### src/rtl/np_comp_bank_pkg.sv
// Shared defaults and the redundant-row entry record for the repair compare bank.
package np_comp_bank_pkg;

  localparam int ADDR_W_DEF = 10;
  localparam int BLK_W_DEF  = 2;
  localparam int N_ENT_DEF  = 4;

  // A local spare only matches inside its own block; a global spare matches any block.
  typedef struct packed {
    logic                  valid;
    logic                  is_local;
    logic [BLK_W_DEF-1:0]  blk;
    logic [ADDR_W_DEF-1:0] addr;
  } entry_t;

endpackage

### src/rtl/ra_cmp_cell.sv
// Single redundant-row entry compare: address match, block-qualified only for local spares.
module ra_cmp_cell
  import np_comp_bank_pkg::*;
#(
  parameter int ADDR_W = ADDR_W_DEF,
  parameter int BLK_W  = BLK_W_DEF
) (
  input  logic              ent_valid_i,
  input  logic              ent_local_i,
  input  logic [BLK_W-1:0]  ent_blk_i,
  input  logic [ADDR_W-1:0] ent_addr_i,
  input  logic [BLK_W-1:0]  cmp_blk_i,
  input  logic [ADDR_W-1:0] cmp_addr_i,
  output logic              match_o
);

  assign match_o = ent_valid_i
                && (ent_addr_i == cmp_addr_i)
                && (!ent_local_i || (ent_blk_i == cmp_blk_i));

endmodule

### src/rtl/np_comp_bank.sv
// Redundant-row CAM bank: append-only allocation plus a one-cycle registered compare
// with lowest-index priority and multi-hit detection.
module np_comp_bank
  import np_comp_bank_pkg::*;
#(
  parameter int ADDR_W = ADDR_W_DEF,
  parameter int BLK_W  = BLK_W_DEF,
  parameter int N_ENT  = N_ENT_DEF
) (
  input  logic                       clk,
  input  logic                       rst_n,
  input  logic                       clr,
  input  logic                       alloc_valid,
  input  logic [ADDR_W-1:0]          alloc_addr,
  input  logic [BLK_W-1:0]           alloc_blk,
  input  logic                       alloc_local,
  output logic                       alloc_done,
  output logic                       alloc_err,
  input  logic                       in_valid,
  output logic                       in_ready,
  input  logic [ADDR_W-1:0]          in_addr,
  input  logic [BLK_W-1:0]           in_blk,
  output logic                       out_valid,
  input  logic                       out_ready,
  output logic                       out_hit,
  output logic [$clog2(N_ENT)-1:0]   out_idx,
  output logic                       out_multi,
  output logic [$clog2(N_ENT+1)-1:0] count,
  output logic                       full
);

  localparam int IDX_W = $clog2(N_ENT);
  localparam int CNT_W = $clog2(N_ENT+1);

  // Same layout as the package record, but sized by this instance's parameters.
  typedef struct packed {
    logic              valid;
    logic              is_local;
    logic [BLK_W-1:0]  blk;
    logic [ADDR_W-1:0] addr;
  } rec_t;

  rec_t [N_ENT-1:0] ent_q, ent_d;
  logic [CNT_W-1:0] count_q, count_d;
  logic             out_valid_q, out_valid_d;
  logic             out_hit_q, out_hit_d;
  logic [IDX_W-1:0] out_idx_q, out_idx_d;
  logic             out_multi_q, out_multi_d;
  logic             alloc_done_q, alloc_done_d;
  logic             alloc_err_q, alloc_err_d;

  logic [N_ENT-1:0] match;
  logic [IDX_W-1:0] hit_idx;
  logic             accept;
  logic             alloc_ok;
  logic             full_w;

  for (genvar g = 0; g < N_ENT; g++) begin : g_cell
    ra_cmp_cell #(
      .ADDR_W (ADDR_W),
      .BLK_W  (BLK_W)
    ) u_cell (
      .ent_valid_i (ent_q[g].valid),
      .ent_local_i (ent_q[g].is_local),
      .ent_blk_i   (ent_q[g].blk),
      .ent_addr_i  (ent_q[g].addr),
      .cmp_blk_i   (in_blk),
      .cmp_addr_i  (in_addr),
      .match_o     (match[g])
    );
  end

  assign full_w   = (count_q == CNT_W'(N_ENT));
  assign in_ready = !clr && (!out_valid_q || out_ready);
  assign accept   = in_valid && in_ready;
  assign alloc_ok = alloc_valid && !full_w && !clr;

  // Descending scan so the lowest matching index is the one left standing.
  always_comb begin
    hit_idx = '0;
    for (int i = N_ENT-1; i >= 0; i--) begin
      if (match[i]) hit_idx = IDX_W'(i);
    end
  end

  always_comb begin
    ent_d        = ent_q;
    count_d      = count_q;
    out_valid_d  = out_valid_q;
    out_hit_d    = out_hit_q;
    out_idx_d    = out_idx_q;
    out_multi_d  = out_multi_q;
    alloc_done_d = 1'b0;
    alloc_err_d  = 1'b0;
    if (clr) begin
      for (int i = 0; i < N_ENT; i++) ent_d[i].valid = 1'b0;
      count_d     = '0;
      out_valid_d = 1'b0;
      out_hit_d   = 1'b0;
      out_idx_d   = '0;
      out_multi_d = 1'b0;
    end else begin
      alloc_done_d = alloc_valid;
      alloc_err_d  = alloc_valid && full_w;
      if (alloc_ok) begin
        for (int i = 0; i < N_ENT; i++) begin
          if (count_q == CNT_W'(i)) begin
            ent_d[i].valid    = 1'b1;
            ent_d[i].is_local = alloc_local;
            ent_d[i].blk      = alloc_blk;
            ent_d[i].addr     = alloc_addr;
          end
        end
        count_d = count_q + CNT_W'(1);
      end
      // A word with two or more set bits survives clearing its lowest set bit.
      if (accept) begin
        out_valid_d = 1'b1;
        out_hit_d   = |match;
        out_idx_d   = hit_idx;
        out_multi_d = |(match & (match - N_ENT'(1)));
      end else if (out_ready) begin
        out_valid_d = 1'b0;
      end
    end
  end

  always_ff @(posedge clk or negedge rst_n) begin
    if (!rst_n) begin
      ent_q        <= '0;
      count_q      <= '0;
      out_valid_q  <= 1'b0;
      out_hit_q    <= 1'b0;
      out_idx_q    <= '0;
      out_multi_q  <= 1'b0;
      alloc_done_q <= 1'b0;
      alloc_err_q  <= 1'b0;
    end else begin
      ent_q        <= ent_d;
      count_q      <= count_d;
      out_valid_q  <= out_valid_d;
      out_hit_q    <= out_hit_d;
      out_idx_q    <= out_idx_d;
      out_multi_q  <= out_multi_d;
      alloc_done_q <= alloc_done_d;
      alloc_err_q  <= alloc_err_d;
    end
  end

  assign count      = count_q;
  assign full       = full_w;
  assign out_valid  = out_valid_q;
  assign out_hit    = out_hit_q;
  assign out_idx    = out_idx_q;
  assign out_multi  = out_multi_q;
  assign alloc_done = alloc_done_q;
  assign alloc_err  = alloc_err_q;

endmodule

### config.mk
export PLATFORM = asap7
export DESIGN_NAME = np_comp_bank
export DESIGN_NICKNAME = d
export VERILOG_FILES = /design/src/rtl/np_comp_bank_pkg.sv /design/src/rtl/ra_cmp_cell.sv /design/src/rtl/np_comp_bank.sv
export SDC_FILE = /design/constraint.sdc
export NUM_CORES = 1
export LEC_CHECK = 0
export BUFFER_PORTS_ARGS = -buffer_cell BUFx2_ASAP7_75t_R
export CORE_ASPECT_RATIO = 0.7
export CORE_UTILIZATION = 64
export CORNER = TC
export CTS_CLUSTER_SIZE = 12
export DETAILED_ROUTE_END_ITERATION = 10
export MAX_ROUTING_LAYER = M5
export PLACE_DENSITY = 0.92
export SYNTH_ARGS = -nofsm -noshare
export SYNTH_HDL_FRONTEND = slang
export SYNTH_HIERARCHICAL = 1
export SYNTH_MINIMUM_KEEP_SIZE = 0
export SYNTH_SLANG_ARGS = --single-unit
### constraint.sdc
# times in ps, capacitances in fF
create_clock -name clk -period 475 [get_ports clk]
set_clock_uncertainty 20 [all_clocks]
set_input_delay 23.75 -clock clk [delete_from_list [all_inputs] [get_ports clk]]
set_output_delay 23.75 -clock clk [all_outputs]
set_load 2 [all_outputs]
==> results.cfg, run 1 <==
[die]
die_h_um = 9.714
num_rows = 28
coreArea_um2 = 82.87
die_w_um = 13.02
start_util_pct = 65.66
io-pin-count = 43
die_area_um2 = 126.5

[clock_network]
postCtsSetupBuffers = 0
cts_buffer_depth = 2
clkTransAtPathRegs_ps = 21
htree_num_levels = 3
clk_latency_ps = 61
numCtsBuffers = 9
tritoncts_num_sinks = 66
ctsRootBufferMaster = BUFx4
cts_tree = built

[route]
ant_nets = 0
first_pass_iters = 4
wirelength_um = 1023
dr.first_iter.drc_count = 69
via_per_inst = 6.463
wl_per_cell_um = 1.801
drc = 0
routed-via-count = 3671

[pwr]
power_leakage_uw = 0.04427
powerDensity_nw_per_um2 = 7714
peakVddDrop_uv = 3988

[synth]
synth.top_cell.area_share_pct = 45.98
async_flop_share_pct = 100.0
syn_area_um2 = 54.41
synthFlopType = DFFASRHQNx1
synthTopCellsByCount = DFFASRHQNx1, INVx1, OA21x2
synthDistinctLibCells = 27
yosysTopAreaCell = DFFASRHQNx1
ys_seq_elements = 66
ys_top_cells_by_area = DFFASRHQNx1, XNOR2x1, OA21x2
synth.avg_cell_area_um2 = 0.1503
yosys_warnings = 36
synthCells = 362
yosysSeqAreaShare_pct = 45.98

[outcome]
outcome = complete, but fails checks
violations = hold timing

[setup_path]
crit_type = flip-flop to flip-flop
arrival_ps = 368
rr_worst_depth = 4
cp_num_buf_inv = 1
cp_top_family = simple AND/OR/NAND/NOR gates
crit_chain = INVx2, OR5x1, NAND2x1, OA21x2
max_stage_delay_ps = 125
reg2reg_slack_ps = 130
endpoint_kind = flip-flop
startpoint_type = flip-flop
crit-reg2reg-capture = ent_q[7]$_DFFE_PN0P_
cp_max_fo = 27
required_ps = 498
critPathSlowestCell = OR5x1
r2r-start = count[0]$_DFFE_PN0P_

[layout]
diodes = 0
postLayoutCellArea_um2 = 64.62
synthToLayoutAreaGrowth_pct = 18.76
fin_nets = 539
drive_gt1_share_pct = 36.52

[placed_design]
port_buffers = 42
place_congestion = 0.5646
placed_cell_area_um2 = 60.20
pre_cts_slack_ps = 142.0
dp_hpwl_um = 700.6

[worst_hold_path]
hp-class = primary input to asynchronous set/reset pin

[sta]
whs_ps = -7.153
fmax_mhz = 2895
finalSetupTns_ps = 0
relSlewSlack_pct = 22.72
setup_violations = 0
tightest_slew_ps = 247.3
setup_slack_ps = 129.6
period_minus_slack_ps = 345.4
drv_slew = 0
post-route-period-util_pct = 72.71
final_hold_viol_count = 5
grt_setup_unrepaired = no

[job]
max-cap-violations = 0

[global_route]
grt_pass1_wl_um = 1676
grt_util_all_layers_pct = 13.48
grt_max_degree = 53
overflow = 0
grt_pass1_vias = 3407
worst max-delay path by stage:
| stage | slack [ps] | cells past startpoint | end | from |
|---|---|---|---|---|
| finish | 130 | 4 | ent_q[7]$_DFFE_PN0P_ | count[0]$_DFFE_PN0P_ |
| global route | 125 | 4 | ent_q[8]$_DFFE_PN0P_ | count[0]$_DFFE_PN0P_ |
| CTS | 142 | 4 | ent_q[12]$_DFFE_PN0P_ | count[0]$_DFFE_PN0P_ |
| detailed placement | 142 | 4 | ent_q[12]$_DFFE_PN0P_ | count[0]$_DFFE_PN0P_ |
| global placement | 150 | 4 | ent_q[2]$_DFFE_PN0P_ | count[1]$_DFFE_PN0P_ |
| floorplan | 197 | 7 | out_idx[1]$_DFFE_PN0P_ | ent_q[34]$_DFFE_PN0P_ |
where the power goes:
group / switching [uW] / internal (uW)
clock: 55.4 / 63.4
combinational: 72.7 / 92.4
sequential: 26.0 / 188
per-layer routing:
| metal | up-vias | track usage, % | routed length, um | share of wire (%) |
|---|---|---|---|---|
| M3 | 314 | 20.22 | 522 | 51 |
| M2 | 2004 | 24.50 | 319 | 31 |
| M5 | 0 | 2.589 | 36 | 3.5 |
| M6 | 0 | - | 0 | 0 |
| M7 | - | - | 0 | 0 |
| M1 | 1312 | - | - | - |
| M4 | 41 | 3.743 | 144 | 14 |
cells in the final DEF, fill, tap and decap left out:
cell type    count
AND2x2           5
AND3x1           7
AND4x1           8
AND4x2           4
AO21x1           4
AO32x1           1
BUFx10           2
BUFx2           81
BUFx3            4
BUFx4            9
BUFx8            1
DFFASRHQNx1     66
INVx1           66
INVx2            4
INVx3            2
MAJx2            1
NAND2x1         53
NOR2x1           4
OA211x2          3
OA21x2          54
OAI21x1          8
OR3x1            4
OR4x1            2
OR5x1            4
TIEHIx1         66
XNOR2x1         32
XNOR2x2          9
XOR2x2           8
worst register-to-register path, stage delays in order, from the launching register on:
cell	delay, ps
DFFASRHQNx1	84
INVx2	20
OR5x1	126
NAND2x1	49
OA21x2	28
final cells by class:
type / instances / area [um^2]
clock inverter: 1 / 0.07290
multi-input combinational: 211 / 24.06
timing repair buffer: 83 / 6.109
tie: 66 / 2.887
tap: 56 / 1.633
fill: 368 / 18.25
sequential: 66 / 25.02
inverter: 71 / 3.193
clock buffer: 14 / 1.648
kinds of logic after synthesis:
group,share of synthesized area [%]
other,0.08039
buffers and inverters,9.727
flip-flops,45.98
adder cells (fa/ha/maj),0.2412
AO/OA/AOI/OAI,13.34
XOR/XNOR,15.30
AND/OR/NAND/NOR,15.33
state kept, by name, summed over array words and instances, names as in the netlist:
| signal | cells |
|---|---|
| count | 3 |
| out_valid | 1 |
| out_hit | 1 |
| out_idx | 2 |
| alloc_done | 1 |
| out_multi | 1 |
| ent_q | 56 |
| alloc_err | 1 |
metrics by stage:
step | std cells | utilization (%) | total power [uW]
after floorplan | 427 | - | 351.4
after global placement | 516 | 72.64 | 370.7
after detailed placement | 516 | 72.64 | 375.4
after CTS | 567 | 77.89 | 497.3
after global routing | 568 | 77.97 | 512.4
final | 568 | 77.97 | 498.4
what timing repair did:
action                                 in CTS  in global routing
gates resized for setup                     0                  0
hold buffers                               36                  1
endpoints found under the hold margin     114                  1
No activity file was read; power rests on OpenSTA's default activity.
==> inputs of run 2 (changes only) <==
Settings changed: CORE_UTILIZATION 64 to 54, PLACE_DENSITY 0.92 to 0.84.
Clock period 475 ps to 300 ps, I/O delays scaled along.
==> run 2 against run 1 <==
The run now ends clean. Global-route usage shrank 1.6 points. Combinational power grew 78%. Total power is 64% higher. Setup slack worse by 130 ps. Critical path depth is 3 higher. Routed wire length increased by 0.59%. Sequential share of layout area decreased by 2.1 points.
==> results.cfg, run 2 (synthesis results as in run 1) <==
[die]
start_util_pct = 56.29
io-pin-count = 43
coreArea_um2 = 96.67
die_w_um = 14.00
die_h_um = 10.40
num_rows = 30
die_area_um2 = 145.5

[route]
wl_per_cell_um = 1.668
wl_m3_um = 518
first_pass_iters = 2
wl_m4_um = 132
via_per_inst = 6.018
routed-via-count = 3713
dr.first_iter.drc_count = 80
drc = 0
ant_nets = 0
m2Wirelength_um = 353
wirelength_um = 1029

[sta]
final_hold_viol_count = 0
fmax_mhz = 3384
drv_slew = 0
finalSetupTns_ps = 0
tightest_slew_ps = 68.29
post-route-period-util_pct = 98.49
setup_violations = 0
grt_setup_unrepaired = yes
period_minus_slack_ps = 295.5
relSlewSlack_pct = 78.66

[global_route]
grt_pass1_vias = 3465
grt_pass1_wl_um = 1684
grt_util_all_layers_pct = 11.87
grt_max_degree = 29
overflow = 0

[setup_path]
crit_type = flip-flop to flip-flop
arrival_ps = 321
rr_worst_depth = 7
cp_max_fo = 5
required_ps = 326
endpoint_kind = flip-flop
startpoint_type = flip-flop

[pwr]
powerDensity_nw_per_um2 = 11960
peakVddDrop_uv = 3377
p_total_uw = 817.8
power_leakage_uw = 0.04893

[worst_hold_path]
worst_hold_path.num_cells = 5
hp-class = primary input to flip-flop

[placed_design]
placed_cell_area_um2 = 60.78
dp_hpwl_um = 682.7
place_congestion = 0.5766
dpl.cell_count = 522
port_buffers = 42

[job]
max-cap-violations = 0

[outcome]
outcome = completed

[layout]
diodes = 0
drive_gt1_share_pct = 41.65
synthToLayoutAreaGrowth_pct = 25.70
nFillCells = 465
fin_util_pct = 70.75
stdcell_count = 617
final_common_cell = BUFx2
fin_nets = 583
postLayoutCellArea_um2 = 68.39
final_cell_mix = BUFx2, INVx1, DFFASRHQNx1, TIEHIx1, OA21x2
top_register = ent_q
largest_register_ffs = 56

[clock_network]
tritoncts_num_sinks = 66
clk_latency_ps = 63
numCtsBuffers = 9
cts_tree = built
cts_resized = 0
ctsRootBufferMaster = BUFx4
htree_num_levels = 3
clkTransAtPathRegs_ps = 23
cts_buffer_depth = 2
## run 2: per-stage QoR
step                      hold WS (ps)  setup slack [ps]
after global placement           6.736             8.787
after global routing             4.256           -0.5913
after floorplan                 -26.16             22.13
after CTS                        4.476             5.151
after detailed placement         6.613             7.200
final                            7.839             4.519
## run 2: cell type report
type | count | area (um^2) | area share, %
Timing Repair Buffer | 127 | 9.754 | 14.26
Tap cell | 60 | 1.750 | 2.558
Clock inverter | 5 | 0.4374 | 0.6395
Clock buffer | 11 | 1.298 | 1.897
Tie cell | 66 | 2.887 | 4.221
Inverter | 71 | 3.193 | 4.669
Multi-Input combinational cell | 211 | 24.06 | 35.17
Sequential cell | 66 | 25.02 | 36.58
## run 2: final timing paths
| kind | start | to | slack, ps |
|---|---|---|---|
| max in group asynchronous | rst_n | ent_q[55]$_DFFE_PN0P_ | 214 |
| worst max-delay path | ent_q[20]$_DFFE_PN0P_ | out_multi$_DFFE_PN0P_ | 5 |
| worst min register to register | ent_q[55]$_DFFE_PN0P_ | ent_q[55]$_DFFE_PN0P_ | 39 |
| min in group asynchronous | rst_n | ent_q[41]$_DFFE_PN0P_ | 9 |
| worst max register to register | ent_q[20]$_DFFE_PN0P_ | out_multi$_DFFE_PN0P_ | 5 |
| worst min-delay path | in_valid | out_valid$_DFFE_PN0P_ | 8 |
## run 2: report_power, final
group | leakage [uW] | total (uW) | switching [uW] | internal [uW]
Combinational | 0.0347 | 293 | 123 | 170
Sequential | 0.0121 | 336 | 38.3 | 298
Clock | 0.00213 | 188 | 102 | 86.9
## run 2: repair_timing
item                       4_1_cts  5_1_grt
hold buffers                    71        0
setup buffers                    0        8
setup endpoints to repair        0        3
hold endpoints to repair       132        0
## run 2: layer usage
layer	share of wire (%)	track usage, %
M2	34	21.28
M3	50	18.19
M4	13	3.005
M5	2.3	2.175
M6	0	-
M7	0	-
## run 2: critical path, cell delays in order, from the launching register on
cell and delay [ps]:
DFFASRHQNx1 67, INVx1 19, XNOR2x1 24, AND4x1 34
AND4x2 44, MAJx2 29, OA211x2 24, AO21x1 15
